--- src/rtl/seq_divider16.sv ---
// Sequential 16-bit unsigned restoring divider: one quotient bit per clock,
// start/busy/done handshake, divide-by-zero flagged with the results.
module seq_divider16 (
    input  logic        clk,
    input  logic        rst_n,
    input  logic        start,
    input  logic [15:0] dividend,
    input  logic [15:0] divisor,
    output logic [15:0] quotient,
    output logic [15:0] remainder,
    output logic        busy,
    output logic        done,
    output logic        div_by_zero
);

    typedef enum logic [1:0] {StIdle, StRun, StDone} state_e;

    state_e      state_q, state_d;
    logic [3:0]  count_q, count_d;
    logic [15:0] rem_q, rem_d;
    logic [15:0] quo_q, quo_d;
    logic [15:0] dvs_q, dvs_d;
    logic [15:0] quotient_q, quotient_d;
    logic [15:0] remainder_q, remainder_d;
    logic        dbz_q, dbz_d;

    // The stored remainder always fits in 16 bits after a step; only the
    // shifted trial value needs the 17th bit for the compare.
    logic [16:0] rem_shift;
    logic [16:0] rem_diff;
    logic        take;

    always_comb begin
        rem_shift = {rem_q, quo_q[15]};
        rem_diff  = rem_shift - {1'b0, dvs_q};
        take      = rem_shift >= {1'b0, dvs_q};
    end

    always_comb begin
        state_d     = state_q;
        count_d     = count_q;
        rem_d       = rem_q;
        quo_d       = quo_q;
        dvs_d       = dvs_q;
        quotient_d  = quotient_q;
        remainder_d = remainder_q;
        dbz_d       = dbz_q;

        unique case (state_q)
            StIdle, StDone: begin
                state_d = StIdle;
                if (start) begin
                    if (divisor != 16'd0) begin
                        state_d = StRun;
                        count_d = 4'd0;
                        rem_d   = 16'd0;
                        quo_d   = dividend;
                        dvs_d   = divisor;
                    end else begin
                        state_d     = StDone;
                        quotient_d  = 16'hFFFF;
                        remainder_d = dividend;
                        dbz_d       = 1'b1;
                    end
                end
            end
            StRun: begin
                if (take) begin
                    rem_d = rem_diff[15:0];
                    quo_d = {quo_q[14:0], 1'b1};
                end else begin
                    rem_d = rem_shift[15:0];
                    quo_d = {quo_q[14:0], 1'b0};
                end
                count_d = count_q + 4'd1;
                if (count_q == 4'd15) begin
                    state_d     = StDone;
                    quotient_d  = quo_d;
                    remainder_d = rem_d;
                    dbz_d       = 1'b0;
                end
            end
            default: state_d = StIdle;
        endcase
    end

    always_ff @(posedge clk) begin
        if (!rst_n) begin
            state_q     <= StIdle;
            count_q     <= 4'd0;
            rem_q       <= 16'd0;
            quo_q       <= 16'd0;
            dvs_q       <= 16'd0;
            quotient_q  <= 16'd0;
            remainder_q <= 16'd0;
            dbz_q       <= 1'b0;
        end else begin
            state_q     <= state_d;
            count_q     <= count_d;
            rem_q       <= rem_d;
            quo_q       <= quo_d;
            dvs_q       <= dvs_d;
            quotient_q  <= quotient_d;
            remainder_q <= remainder_d;
            dbz_q       <= dbz_d;
        end
    end

    always_comb begin
        quotient    = quotient_q;
        remainder   = remainder_q;
        div_by_zero = dbz_q;
        busy        = (state_q == StRun);
        done        = (state_q == StDone);
    end

endmodule

--- config.mk ---
export PLATFORM = asap7
export DESIGN_NAME = seq_divider16
export DESIGN_NICKNAME = d
export VERILOG_FILES = /design/src/rtl/seq_divider16.sv
export SDC_FILE = /design/constraint.sdc
export NUM_CORES = 1
export LEC_CHECK = 0
export BUFFER_PORTS_ARGS = -buffer_cell BUFx4_ASAP7_75t_R
export CORE_MARGIN = 1.5
export CORE_UTILIZATION = 34
export CORNER = BC
export DETAILED_ROUTE_END_ITERATION = 7
export PLACE_DENSITY_LB_ADDON = 0.08
export REMOVE_ABC_BUFFERS = 1
export SLEW_MARGIN = 20
export SYNTH_ARGS = -nofsm -noshare
export SYNTH_HDL_FRONTEND = slang
export SYNTH_SLANG_ARGS = --single-unit
--- constraint.sdc ---
# times in ps, capacitances in fF
create_clock -name clk -period 370 [get_ports clk]
set_clock_uncertainty 10 [all_clocks]
set_input_delay 18.5 -clock clk [delete_from_list [all_inputs] [get_ports clk]]
set_output_delay 18.5 -clock clk [all_outputs]
set_load 10 [all_outputs]
--- asap7_excerpts/config.mk ---
# From asap7/config.mk (excerpt)
# A value set with ?= is a default, which the design's own settings replace.
export DONT_USE_CELLS          = *x1p*_ASAP7* *xp*_ASAP7*
export DONT_USE_CELLS          += SDF* ICG*
export IO_PLACER_H             ?= M4
export IO_PLACER_V             ?= M5
export PLACE_DENSITY ?= 0.60
export MIN_ROUTING_LAYER       ?= M2
export MIN_CLK_ROUTING_LAYER   ?= M4
export MAX_ROUTING_LAYER       ?= M7
--- asap7_excerpts/tech.lef ---
# From asap7/lef/asap7_tech_1x_201209.lef (excerpt)
LAYER M2
  TYPE ROUTING ;
  DIRECTION HORIZONTAL ;
  WIDTH 0.018 ;
  PITCH 0.045 0.036 ;
END M2
LAYER M3
  TYPE ROUTING ;
  DIRECTION VERTICAL ;
  PITCH 0.036 ;
  WIDTH 0.018 ;
END M3
LAYER M4
  TYPE ROUTING ;
  DIRECTION HORIZONTAL ;
  PITCH 0.048 ;
  WIDTH 0.024 ;
END M4
LAYER M5
  TYPE ROUTING ;
  DIRECTION VERTICAL ;
  PITCH 0.048 ;
  WIDTH 0.024 ;
END M5
LAYER M6
  TYPE ROUTING ;
  DIRECTION HORIZONTAL ;
  PITCH 0.064 ;
  WIDTH 0.032 ;
END M6
LAYER M7
  TYPE ROUTING ;
  DIRECTION VERTICAL ;
  PITCH 0.064 ;
  WIDTH 0.032 ;
  TYPE ROUTING ;
  DIRECTION VERTICAL ;
END M7
# From asap7/lef/asap7sc7p5t_28_R_1x_220121a.lef (excerpt)
SITE asap7sc7p5t
  CLASS CORE ;
  SIZE 0.054 BY 0.270 ;
END asap7sc7p5t
--- asap7_excerpts/setRC.tcl ---
# From asap7/setRC.tcl (excerpt)
# kohm/um and fF/um, for estimates until the routed wires are extracted.
set_layer_rc -layer M2 -resistance 4.62311E-02 -capacitance 1.84542E-01
set_layer_rc -layer M3 -resistance 3.63251E-02 -capacitance 1.53955E-01
set_layer_rc -layer M4 -resistance 2.03083E-02 -capacitance 1.89434E-01
set_layer_rc -layer M5 -resistance 1.93005E-02 -capacitance 1.71593E-01
set_layer_rc -layer M6 -resistance 1.18619E-02 -capacitance 1.76146E-01
set_layer_rc -layer M7 -resistance 1.25311E-02 -capacitance 1.47030E-01
set_wire_rc -signal -resistance 3.23151E-02 -capacitance 1.73323E-01
set_wire_rc -clock -resistance 5.13971E-02 -capacitance 1.44549E-01
--- asap7_excerpts/cells.lib ---
/* An excerpt, not the whole library; the values are those that the flow read. It holds, for a
   selection of cell families, the type with the most total area after synthesis (run 1). It also
   covers part of the worst setup path after layout (run 1). Delay tables are given for some arcs of
   that path. Where several tables fit an arc's edges, the slowest sets its delay; tables that set
   no delay on this path are left out. Further tables are examples, with their first few index
   points only. All files have the units and conditions of the first. Other cells, attributes and
   tables are omitted. */
/* asap7/lib/NLDM/asap7sc7p5t_INVBUF_RVT_FF_nldm_220122.lib.gz */
library (asap7sc7p5t_INVBUF_RVT_FF_nldm_211120) {
  delay_model : table_lookup;
  capacitive_load_unit (1,ff);
  leakage_power_unit : "1pW";
  time_unit : "1ps";
  voltage_unit : "1V";
  nom_temperature : 0;
  nom_voltage : 0.77;
  operating_conditions (PVT_0P77V_0C) {
    process : 1;
    temperature : 0;
    voltage : 0.77;
  }
  cell (INVx1_ASAP7_75t_R) {
    area : 0.04374;
    leakage_power () {
      value : 32.6162;
    }
    pin (Y) {
      direction : output;
      function : "!A";
    }
    pin (A) {
      direction : input;
      capacitance : 0.683716;
    }
  }
}
/* asap7/lib/NLDM/asap7sc7p5t_OA_RVT_FF_nldm_211120.lib.gz */
library (asap7sc7p5t_OA_RVT_FF_nldm_211120) {
  lu_table_template (delay_template_7x7_x1) {
    variable_1 : input_net_transition;
    variable_2 : total_output_net_capacitance;
  }
  power_lut_template (power_template_7x7_x1) {
    variable_1 : input_transition_time;
    variable_2 : total_output_net_capacitance;
  }
  cell (OA211x2_ASAP7_75t_R) {
    area : 0.11664;
    leakage_power () {
      value : 109.87;
    }
    pin (Y) {
      direction : output;
      function : "(A1 * B * C) + (A2 * B * C)";
      internal_power () {
        related_pin : "C";
        when : "(!A1 * A2 * B)";
        rise_power (power_template_7x7_x1) {
          index_1 ("5, 10");
          index_2 ("1.44, 2.88");
          values ( \
            "0.241871, 0.248194", \
            "0.239628, 0.245737" \
          );
        }
      }
    }
    pin (A1) {
      direction : input;
      capacitance : 0.541166;
    }
    pin (A2) {
      direction : input;
      capacitance : 0.570419;
    }
    pin (B) {
      direction : input;
      capacitance : 0.437017;
    }
    pin (C) {
      direction : input;
      capacitance : 0.447261;
    }
  }
  cell (OA31x2_ASAP7_75t_R) {
    area : 0.2187;
    pin (Y) {
      direction : output;
      function : "(A1 * B1) + (A2 * B1) + (A3 * B1)";
      timing () {
        related_pin : "B1";
        timing_sense : positive_unate;
        timing_type : combinational;
        when : "(A1 * !A2 * !A3)";
        cell_rise (delay_template_7x7_x1) {
          index_1 ("5, 10, 20, 40, 80, 160, 320");
          index_2 ("1.44, 2.88, 5.76, 11.52, 23.04, 46.08, 92.16");
          values ( \
            "21.1732, 23.9734, 28.6372, 36.8677, 52.3754, 82.9106, 143.769", \
            "22.1889, 24.9724, 29.6398, 37.8646, 53.389, 83.9265, 144.787", \
            "24.14, 26.9231, 31.5697, 39.7999, 55.3091, 85.8417, 146.699", \
            "27.4913, 30.3226, 35.0214, 43.2671, 58.7556, 89.3199, 150.182", \
            "32.5145, 35.4363, 40.1835, 48.5092, 64.1381, 94.7902, 155.6", \
            "39.0744, 42.1558, 47.0761, 55.4697, 71.1011, 101.721, 162.938", \
            "46.1471, 49.5846, 54.809, 63.4567, 79.2549, 109.869, 170.836" \
          );
        }
      }
    }
    pin (A1) {
      direction : input;
      capacitance : 0.976859;
    }
    pin (A2) {
      direction : input;
      capacitance : 0.981166;
    }
    pin (A3) {
      direction : input;
      capacitance : 1.15869;
    }
    pin (B1) {
      direction : input;
      capacitance : 0.556164;
    }
  }
}
/* asap7/lib/NLDM/asap7sc7p5t_SIMPLE_RVT_FF_nldm_211120.lib.gz */
library (asap7sc7p5t_SIMPLE_RVT_FF_nldm_250407) {
  lu_table_template (delay_template_7x7) {
    variable_1 : input_net_transition;
    variable_2 : total_output_net_capacitance;
  }
  cell (AND4x1_ASAP7_75t_R) {
    area : 0.10206;
    pin (Y) {
      direction : output;
      function : "(A * B * C * D)";
      timing () {
        related_pin : "A";
        timing_sense : positive_unate;
        timing_type : combinational;
        cell_rise (delay_template_7x7) {
          index_1 ("5, 10, 20, 40, 80, 160, 320");
          index_2 ("0.72, 1.44, 2.88, 5.76, 11.52, 23.04, 46.08");
          values ( \
            "19.0343, 21.9196, 26.763, 35.1599, 50.6907, 81.0058, 141.408", \
            "20.1919, 23.0759, 27.9072, 36.3079, 51.8426, 82.1656, 142.56", \
            "22.7831, 25.654, 30.4707, 38.8797, 54.4157, 84.7502, 145.151", \
            "26.5672, 29.4923, 34.4487, 42.9974, 58.6001, 88.9564, 149.341", \
            "32.1184, 34.9977, 39.8546, 48.3928, 64.3509, 94.8272, 155.25", \
            "40.0788, 43.1041, 48.04, 56.4887, 72.2056, 102.867, 163.706", \
            "51.695, 55.0358, 60.1976, 68.893, 84.6204, 115.229, 175.99" \
          );
        }
      }
    }
    pin (A) {
      direction : input;
      capacitance : 0.65759;
    }
    pin (B) {
      direction : input;
      capacitance : 0.613859;
    }
    pin (C) {
      direction : input;
      capacitance : 0.612111;
    }
    pin (D) {
      direction : input;
      capacitance : 0.630056;
    }
  }
}
/* asap7/lib/NLDM/asap7sc7p5t_SEQ_RVT_FF_nldm_220123.lib */
library (asap7sc7p5t_SEQ_RVT_FF_nldm_220123) {
  lu_table_template (delay_template_7x7) {
    variable_1 : input_net_transition;
    variable_2 : total_output_net_capacitance;
  }
  power_lut_template (passive_power_template_7x1) {
    variable_1 : input_transition_time;
  }
  cell (DFFHQNx1_ASAP7_75t_R) {
    area : 0.2916;
    leakage_power () {
      value : 150.698;
    }
    pin (QN) {
      direction : output;
      function : "IQN";
      timing () {
        related_pin : "CLK";
        timing_sense : non_unate;
        timing_type : rising_edge;
        cell_rise (delay_template_7x7) {
          index_1 ("5, 10, 20, 40, 80, 160, 320");
          index_2 ("0.72, 1.44, 2.88, 5.76, 11.52, 23.04, 46.08");
          values ( \
            "33.7549, 37.0862, 42.5329, 51.6495, 67.6078, 98.0141, 158.312", \
            "35.3278, 38.6193, 44.0722, 53.2093, 69.1807, 99.5755, 159.863", \
            "37.8917, 41.225, 46.6707, 55.7888, 71.7458, 102.15, 162.447", \
            "41.5975, 44.9369, 50.3807, 59.4977, 75.4545, 105.863, 166.15", \
            "46.4214, 49.7606, 55.2055, 64.3239, 80.2705, 110.691, 170.977", \
            "52.6827, 56.0193, 61.4665, 70.5944, 86.5556, 116.977, 177.287", \
            "60.1412, 63.481, 68.9239, 78.0464, 94.0076, 124.42, 184.711" \
          );
        }
      }
    }
    pin (CLK) {
      direction : input;
      capacitance : 0.52201;
      internal_power () {
        when : "(!D * !QN)";
        fall_power (passive_power_template_7x1) {
          index_1 ("5, 10, 20");
          values ( \
            "0.729938, 0.724046, 0.718802" \
          );
        }
      }
    }
    pin (D) {
      direction : input;
      capacitance : 0.62135;
    }
    ff (IQN,IQNN) {
      clocked_on : "CLK";
      next_state : "!D";
    }
  }
}
## Cells and area after synthesis (run 1), for the excerpt's cell types

Instances and area:

| cell | number | area (µm²) |
|---|---|---|
| DFFHQNx1 | 87 | 25.369 |
| OA211x2 | 53 | 6.182 |
| INVx1 | 87 | 3.805 |
| OA31x2 | 4 | 0.875 |
| AND4x1 | 7 | 0.714 |
| other types (35) | 376 | 40.955 |
| all cells | 614 | 77.901 |

## Cell delays on the worst setup path of the routed design (run 1)

Loads are pin plus wire capacitance. Wire resistance can move a delay away from a plain table lookup.

| start of the path | value |
|---|---|
| path type | flip-flop to flip-flop |
| launch clock arrival | 49.2 ps |

Arc by arc:

| cell | timing arc | edge in and out | wire delay to the input (ps) | input transition (ps) | fanout | load (fF) | cell delay (ps) |
|---|---|---|---|---|---|---|---|
| DFFHQNx1 | CLK to QN | rise to rise | 0.0 | 22.0 | 5 | 5.07 | 53.8 |
| XNOR2x1 | A to Y | rise to rise | 0.1 | 39.5 | 4 | 3.29 | 26.3 |
| AND4x1 | A to Y | rise to rise | 0.4 | 31.1 | 1 | 0.84 | 25.3 |
| OA31x2 | B1 to Y | rise to rise | 0.1 | 11.3 | 6 | 4.77 | 28.0 |
| OA211x2 | A1 to Y | rise to rise | 0.8 | 20.5 | 1 | 0.82 | 22.4 |
| OR3x1 | C to Y | rise to rise | 0.1 | 8.2 | 13 | 15.23 | 49.7 |
| BUFx3 | A to Y | rise to rise | 1.1 | 96.8 | 7 | 6.77 | 30.9 |
| NOR2x1 | B to Y | rise to fall | 0.6 | 19.1 | 1 | 0.78 | 8.8 |
| AO21x1 | B to Y | fall to fall | 0.1 | 14.8 | 2 | 1.55 | 19.5 |
| AO21x1 | A2 to Y | fall to fall | 0.2 | 11.6 | 1 | 0.53 | 14.7 |
| OA211x2 | B to Y | fall to fall | 0.0 | 8.2 | 1 | 0.68 | 25.1 |

| end of the path | value |
|---|---|
| arrival | 357.2 ps |
| required time | 408.5 ps |
| setup slack | 51.3 ps |

==> results of run 1 <==
==> critical path, stage by stage (launching register included) <==
cell and delay (ps):
DFFHQNx1 54, XNOR2x1 26, AND4x1 25, OA31x2 28, OA211x2 22, OR3x1 50
BUFx3 31, NOR2x1 9, AO21x1 20, AO21x1 15, OA211x2 25
==> placed cells by master, fill, tap and decap left out, types with 16 or more instances in the layout <==
master / instances
AND2x2: 27
XNOR2x1: 16
BUFx4: 78
AO221x1: 19
AO21x1: 35
OR3x1: 20
DFFHQNx1: 87
AND3x1: 36
INVx1: 87
OA21x2: 33
BUFx2: 37
NAND2x1: 38
OA211x2: 53
==> per-stage QoR <==
| step | utilization (%) | hold slack, ps | setup WS (ps) |
|---|---|---|---|
| 6_report | 40.5 | 4.80 | 51.3 |
| 5_1_grt | 40.5 | 2.47 | 43.2 |
| 4_1_cts | 40.4 | 0.186 | 53.4 |
| 3_5_place_dp | 38.2 | 29.5 | 49.6 |
| 3_3_place_gp | 38.2 | 29.8 | 51.4 |
| 2_1_floorplan | - | 8.73 | -70.3 |
==> layer usage <==
| layer | part of all wire [%] | up-vias | wire length [µm] |
|---|---|---|---|
| M1 | - | 2305 | - |
| M2 | 43 | 3324 | 811 |
| M3 | 47 | 278 | 886 |
| M4 | 6.4 | 50 | 119 |
| M5 | 2.8 | 0 | 52 |
| M6 | 0 | 0 | 0 |
| M7 | 0 | - | 0 |
==> worst paths after layout <==
path	from	slack, ps	endpoint	cells past startpoint
worst max-delay path	dvs_q[6]	51	remainder[1]	10
worst min-delay path	dividend[14]	5	remainder[14]	4
worst max register to register	dvs_q[6]	51	remainder[1]	10
worst min register to register	quo_q[14]	30	quo_q[15]	1
==> layout make-up <==
| cell class | instances | share of cell area (%) |
|---|---|---|
| clock buffers | 11 | 1.97 |
| clock inverters | 4 | 0.641 |
| inverters | 89 | 4.33 |
| multi-input cells | 397 | 49.8 |
| flip-flops and latches | 87 | 27.9 |
| well taps | 110 | 3.53 |
| repair buffers | 118 | 11.9 |
==> state kept, by name (all words and copies together) (netlist names) <==
| signal | count |
|---|---|
| count_q | 4 |
| rem_q | 16 |
| quo_q | 16 |
| quotient | 16 |
| dvs_q | 16 |
| state_q | 2 |
| div_by_zero | 1 |
| remainder | 16 |
==> power by group <==
group          switching (mW)  internal [mW]  leakage (nW)
registers              0.0224          0.374          14.2
clock network           0.139          0.138          1.89
logic                   0.141          0.140          43.3
==> logic make-up (layout without fill, tap and decap cells) <==
logic type / after synthesis / after routing / share of synthesized area, %
AO/OA/AOI/OAI: 205 / 205 / 32.8
adder cells (fa/ha/maj): 2 / 2 / 0.430
flip-flops: 87 / 87 / 32.6
XOR/XNOR: 28 / 28 / 6.06
AND/OR/NAND/NOR: 162 / 162 / 18.8
buffers and inverters: 130 / 222 / 9.36
==> timing repair <==
item / CTS / global route
hold endpoints to repair: 37 / 2
setup endpoints to repair: 0 / 0
hold buffers: 35 / 2
gates resized for setup: 0 / 0
==> flow_summary.ini, run 1 <==
[run_status]
status = complete, no violations

[finish]
drive_above_1_share_pct = 40.9
n_fill_cell = 1141
final_cell_area_um2 = 90.9
insertedDiodeCount = 0
register_area_um2 = 25.4
layout.nets = 738
fin_cells = 816
multi_input_area_um2 = 45.2
synthToLayoutAreaGrowth_pct = 16.7

[placed_design]
portBuffers = 69
gp_congestion = 0.581
place_area_um2 = 85.8
dp_hpwl_um = 1330
dp_cells = 764

[synth]
async_flop_share_pct = 0
yosysWarnings = 1
syn_area_per_cell_um2 = 0.127
synth_cells = 614
syn_area_um2 = 77.9
synth_common_cells = DFFHQNx1 (87), INVx1 (87), OA211x2 (53)
ys_seq_elements = 87
ys_seq_area_share_pct = 32.6
synthDistinctLibCells = 40
synth.top_cell.area_share_pct = 32.6
synth.top_cells.by_area = DFFHQNx1 (33%), OA211x2 (7.9%), INVx1 (4.9%)
ys.flop_type = DFFHQNx1
synth_top_area_cell = DFFHQNx1

[drt]
drcViolationCount = 0
avgRoutedWirePerCell_um = 2.29
vias = 5957
ant_nets = 0
dr.pass1.iters = 3
drt_iter0_markers = 125
drt-total-wl_um = 1870
vias_per_cell = 7.30

[sta]
maxSlewViolCount = 0
rsz0062_at_grt = false
timing.fmax_mhz = 3140
setup_violations = 0
tns_ps = 0
hold_viol_final = 0
worst_pin_slew_ps = 109
relSlewSlack_pct = 65.9
period_share_pct = 86.1
period_needed_ps = 319

[grt]
grt.total_usage_pct = 6.91
grt_pass1_vias = 5568
grt.busiest_layer = M2
m2_usage_pct = 16.6
grt_max_degree = 52
use_m3_pct = 13.6
grt_pass1_wl_um = 2930
gr-total-overflow = 0
m4_usage_pct = 1.84

[clock_tree]
clockBufferDepth = 2
path_clk_slew_ps = 23
clkSinkCount = 87
root_buffer = BUFx4
cts_tree = done
insertion_delay_ps = 50
cts_setup_buffers = 0
cts_inserted_buffers = 9
htreeDepth = 3

[critical_path]
worstPathRequired_ps = 409
critPathMaxFanout = 13
end_kind = register
crit_path_start_kind = register
path_class = reg -> reg
worst-endpoint-arrival_ps = 357

[floorplanning]
design.core.area_um2 = 225
die_area_um2 = 329
dieHeight_um = 18.1
initial_core_util_pct = 34.7
die_w_um = 18.1
num_rows = 55
ios = 70

[power]
finalPower_uw = 956
p_leak_nw = 59.4
max-vdd-ir-drop_uv = 3790
powerDensity_nw_per_um2 = 10500

[hold_path]
hold_path_class = in -> reg

[run]
cap_violations = 0
Power figures use the tool's default switching activity.
==> run 2: changes to the inputs <==
--- a/config.mk
+++ b/config.mk
@@ -6,13 +6,14 @@
 export NUM_CORES = 1
 export LEC_CHECK = 0
 export BUFFER_PORTS_ARGS = -buffer_cell BUFx4_ASAP7_75t_R
+export CORE_ASPECT_RATIO = 0.9
 export CORE_MARGIN = 1.5
 export CORE_UTILIZATION = 34
 export CORNER = BC
+export CTS_CLUSTER_SIZE = 30
 export DETAILED_ROUTE_END_ITERATION = 7
 export PLACE_DENSITY_LB_ADDON = 0.08
 export REMOVE_ABC_BUFFERS = 1
-export SLEW_MARGIN = 20
 export SYNTH_ARGS = -nofsm -noshare
 export SYNTH_HDL_FRONTEND = slang
 export SYNTH_SLANG_ARGS = --single-unit
==> run 2 against run 1 <==
  * Sequential share of layout area about the same
  * Utilization grew 0.15 points
  * Clock power up 7.6%
  * Critical path depth unchanged
  * Count of clock-buffer cells in the layout increased by 2
  * Highest routed layer unchanged
  * Die area hardly changed
  * Global-route usage grew 0.073 points
  * Critical path type unchanged
  * Power grew 1.8%
==> flow_summary.ini, run 2 (synthesized netlist as in run 1, its figures left out) <==
[critical_path]
slowest_delay_ps = 55
crit_path_start_kind = register
crit_slowest_cell = DFFHQNx1
path_class = reg -> reg
worst-path-buf-inv = 0
end_kind = register
reg2reg_setup_slack_ps = 45
crit_family = simple AND/OR/NAND/NOR gates
path_cells = AND2x2 -> FAx1 -> AO21x1 -> AOI221x1 -> OR3x1 -> OA211x2 -> OR3x1 -> OAI21x1 -> AO21x1 -> AND4x2
worst-endpoint-arrival_ps = 359
worstPathRequired_ps = 404
critPathMaxFanout = 5

[placed_design]
gp_congestion = 0.554
portBuffers = 69
dp_cells = 758
dpl_worst_slack_ps = 46.1
dp_hpwl_um = 1380
place_area_um2 = 85.7

[sta]
worst_slack_ps = 45.1
tns_ps = 0
maxSlewViolCount = 0
rsz0062_at_grt = false
timing.fmax_mhz = 3080
period_needed_ps = 325
hold_ws_ps = 1.61
relSlewSlack_pct = 65.1
worst_pin_slew_ps = 112
setup_violations = 0
hold_viol_final = 0
period_share_pct = 87.8

[drt]
dr_wl_m3_um = 922
drcViolationCount = 0
vias = 5851
vias_per_cell = 7.23
avgRoutedWirePerCell_um = 2.34
m2_length_um = 795
wl_m4_um = 131
drt-total-wl_um = 1890
dr.pass1.iters = 4
routed.top_layer = M5
ant_nets = 0
drt_iter0_markers = 144

[run_status]
status = complete, no violations

[clock_tree]
cts_inserted_buffers = 9
path_clk_slew_ps = 23
clkSinkCount = 87
clockBufferDepth = 2
htreeDepth = 3
cts_tree = done
cts_setup_buffers = 0
insertion_delay_ps = 50
root_buffer = BUFx4

[power]
p_int_uw = 671
clkPwrFrac_pct = 30.7
p_comb_share_pct = 28.5
powerDensity_nw_per_um2 = 10700
max-vdd-ir-drop_uv = 4210
p_seq_share_pct = 40.9
switching_share_pct = 31.0
p_leak_nw = 59.5
finalPower_uw = 973
power.switching_uw = 302

[floorplanning]
design.core.area_um2 = 224
num_rows = 52
ios = 70
die_area_um2 = 329
initial_core_util_pct = 34.8
dieHeight_um = 17.4
die_w_um = 19.0

[finish]
fin_cells = 809
layout.nets = 736
postLayoutCoreUtil_pct = 40.6
drive_above_1_share_pct = 40.9
mostFrequentLayoutCells = INVx1 (87), DFFHQNx1 (87), BUFx4 (78)
synthToLayoutAreaGrowth_pct = 16.7
final_cell_area_um2 = 90.9
insertedDiodeCount = 0
n_fill_cell = 1120

[grt]
gr-total-overflow = 0
grt_max_degree = 52
grt_pass1_wl_um = 2980
grt_pass1_vias = 5624
grt.total_usage_pct = 6.99

[run]
cap_violations = 0

[hold_path]
hold_path_class = in -> reg
==> run 2: cell type report <==
type | count | area [µm²] | share of cell area (%)
multi-input combinational | 397 | 45.2 | 49.8
sequential | 87 | 25.4 | 27.9
timing repair buffer | 116 | 10.7 | 11.8
inverter | 89 | 3.94 | 4.33
tap | 104 | 3.03 | 3.34
clock buffer | 13 | 2.10 | 2.31
clock inverter | 3 | 0.510 | 0.561
==> run 2: what timing repair did <==
item | CTS | global route
hold buffers | 35 | 0
endpoints found under the hold margin | 37 | 0
endpoints found under the setup margin | 0 | 0
gates resized for setup | 0 | 0
==> run 2: per-layer routing <==
layer  vias up  track usage (%)
M5           0             1.36
M1        2300                -
M3         242             14.0
M7           -                0
M6           0                0
M2        3257             15.9
M4          52             2.61
==> run 2: final timing paths <==
kind                     from            end  cells past startpoint
setup / recovery    quo_q[15]  remainder[14]                     10
hold / removal          rst_n       rem_q[3]                      2
setup reg to reg    quo_q[15]  remainder[14]                     10
hold reg to reg   quotient[0]    quotient[0]                      1
==> run 2: power by group through the flow <==
stage	sequential [mW]	combinational [mW]	clock (mW)
floorplan	0.410	0.220	0
global placement	0.412	0.269	0
detailed placement	0.412	0.269	0
CTS	0.398	0.278	0.302
global route	0.399	0.291	0.312
finish	0.398	0.277	0.298
==> run 3: changes to the inputs <==
--- a/config.mk
+++ b/config.mk
@@ -5,8 +5,9 @@
 export SDC_FILE = /design/constraint.sdc
 export NUM_CORES = 1
 export LEC_CHECK = 0
+export ABC_AREA = 1
 export BUFFER_PORTS_ARGS = -buffer_cell BUFx4_ASAP7_75t_R
-export CORE_ASPECT_RATIO = 0.9
+export CORE_ASPECT_RATIO = 1.4
 export CORE_MARGIN = 1.5
 export CORE_UTILIZATION = 34
 export CORNER = BC
==> run 3 against run 2 <==
  * Synthesized cell count rose by 3.9%
  * Via count fell by 6.5%
  * Setup slack improved by 41 ps
  * First-iteration DRC count fell by 54%
  * Wire length fell by 7.7%
  * Clock power fell by 5%
  * Largest power group is now combinational logic
==> flow_summary.ini, run 3 <==
[critical_path]
crit_family = compound AO/OA/AOI/OAI gates
rr_startpoint = rem_q[12]
worst-endpoint-arrival_ps = 312
crit_slowest_cell = DFFHQNx1
path_cells = XOR2x2 -> NOR2x2 -> NAND2x2 -> OAI21x1 -> INVx2 -> NAND2x2 -> OAI21x1 -> INVx2 -> AOI21x1 -> AOI21x1
critPathMaxFanout = 7
end_kind = register
crit_path_start_kind = register
worst-path-buf-inv = 2
slowest_delay_ps = 56
worstPathRequired_ps = 398
startpoint = rem_q[12]
path_class = reg -> reg

[clock_tree]
path_clk_slew_ps = 21
clkSinkCount = 87
cts_tree = done
insertion_delay_ps = 50
cts_inserted_buffers = 9
cts_setup_buffers = 0
htreeDepth = 3
root_buffer = BUFx4
clockBufferDepth = 2

[synth]
yosysWarnings = 1
ys_seq_elements = 87
synth_common_cells = INVx1 (93), DFFHQNx1 (87), AOI21x1 (72)
synth_top_area_cell = DFFHQNx1
ys_seq_area_share_pct = 32.2
ys.flop_type = DFFHQNx1
synth.top_cell.area_share_pct = 32.2
async_flop_share_pct = 0
syn_area_per_cell_um2 = 0.123
synth_cells = 638
syn_area_um2 = 78.7
yosysMostFrequentCell = INVx1
synth.top_cells.by_area = DFFHQNx1 (32%), AOI21x1 (11%), NAND2x1 (7.4%)
synthDistinctLibCells = 33

[drt]
drt_iter0_markers = 66
ant_nets = 0
vias = 5469
avgRoutedWirePerCell_um = 1.98
drt-total-wl_um = 1740
m2_length_um = 687
vias_per_cell = 6.20
drcViolationCount = 0
wl_m4_um = 74
dr_wl_m3_um = 927
dr.pass1.iters = 2

[run_status]
status = complete, no violations

[placed_design]
gp_congestion = 0.549
dp_hpwl_um = 1360
place_area_um2 = 87.7
portBuffers = 69

[finish]
drive_above_1_share_pct = 36.7
mostFrequentLayoutCell = INVx1
register_area_um2 = 25.4
synthToLayoutAreaGrowth_pct = 19.0
mostFrequentLayoutCells = INVx1 (92), DFFHQNx1 (87), BUFx4 (78)
final_cell_area_um2 = 93.7
multi_input_area_um2 = 46.1
insertedDiodeCount = 0
n_fill_cell = 1265
layout.nets = 781

[grt]
grt_pass1_vias = 5537
grt_max_degree = 49
gr-total-overflow = 0
grt.total_usage_pct = 6.65
grt_pass1_wl_um = 2760

[run]
cap_violations = 0

[floorplanning]
initial_core_util_pct = 34.5
design.core.area_um2 = 228
die_w_um = 15.9
ios = 70
die_area_um2 = 333
num_rows = 66
dieHeight_um = 21

[sta]
relSlewSlack_pct = 65.4
hold_ws_ps = 2.04
worst_pin_slew_ps = 111
rsz0062_at_grt = false
hold_viol_final = 0
period_needed_ps = 284
setup_violations = 0
maxSlewViolCount = 0
period_share_pct = 76.8
timing.fmax_mhz = 3520

[power]
max-vdd-ir-drop_uv = 2850
powerDensity_nw_per_um2 = 12400
p_leak_nw = 57.6

[hold_path]
hold_path_class = in -> reg
min_from = dividend[7]
run 3: path summary, 6_finish.rpt:
path,end,slack (ps),cells past startpoint
setup / recovery,rem_q[9],86,10
hold reg to reg,quotient[6],31,1
setup reg to reg,rem_q[9],86,10
hold / removal,remainder[7],2,5
run 3: report_power, final:
| group | switching [mW] | internal, mW | total [mW] |
|---|---|---|---|
| registers | 0.0298 | 0.394 | 0.424 |
| logic | 0.264 | 0.188 | 0.452 |
| clock network | 0.134 | 0.150 | 0.283 |
run 3: routing by layer:
layer	global-route usage (%)	up-vias	part of all wire, %
M7	0	-	0
M1	-	2262	-
M2	13.8	3002	39
M6	0	0	0
M5	2.05	0	3.1
M3	14.6	159	53
M4	1.54	46	4.2
run 3: cell type report:
class / instances / area share, %
Multi-Input combinational cell: 420 / 49.2
Sequential cell: 87 / 27.1
Timing Repair Buffer: 128 / 12.4
Inverter: 99 / 4.79
Tap cell: 132 / 4.11
Clock buffer: 14 / 2.24
Clock inverter: 2 / 0.187
run 3: kinds of logic (layout without fill, tap and decap cells):
| group | Yosys count | in the layout | share of synthesized area [%] |
|---|---|---|---|
| adder cells (fa/ha/maj) | 3 | 3 | 0.593 |
| buffers and inverters | 131 | 243 | 9.15 |
| AND/OR/NAND/NOR | 185 | 185 | 22.3 |
| AO/OA/AOI/OAI | 201 | 201 | 29.3 |
| flip-flops | 87 | 87 | 32.2 |
| XOR/XNOR | 31 | 31 | 6.37 |
run 3: worst register-to-register path: stages, from the launching register on:
cell,delay [ps]
DFFHQNx1,56
XOR2x2,36
NOR2x2,15
NAND2x2,12
OAI21x1,16
INVx2,9
NAND2x2,10
OAI21x1,34
INVx2,38
AOI21x1,24
AOI21x1,12
run 3: through the flow:
step / instances / power (mW) / setup WS [ps] / util (%) / setup TNS [ps]
after floorplan: 606 / 0.810 / -4.34 / - / -69.4
after detailed placement: 815 / 0.881 / 80.7 / 38.4 / 0
after CTS: 880 / 1.17 / 81.2 / 41.0 / 0
after global placement: 815 / 0.880 / 82.6 / 38.4 / 0
after global routing: 882 / 1.20 / 71.2 / 41.1 / 0
final: 882 / 1.16 / 85.8 / 41.1 / 0
run 3: timing repair:
| action | CTS | global route |
|---|---|---|
| hold endpoints to repair | 34 | 2 |
| hold buffers | 49 | 2 |
| gates resized for setup | 0 | 0 |
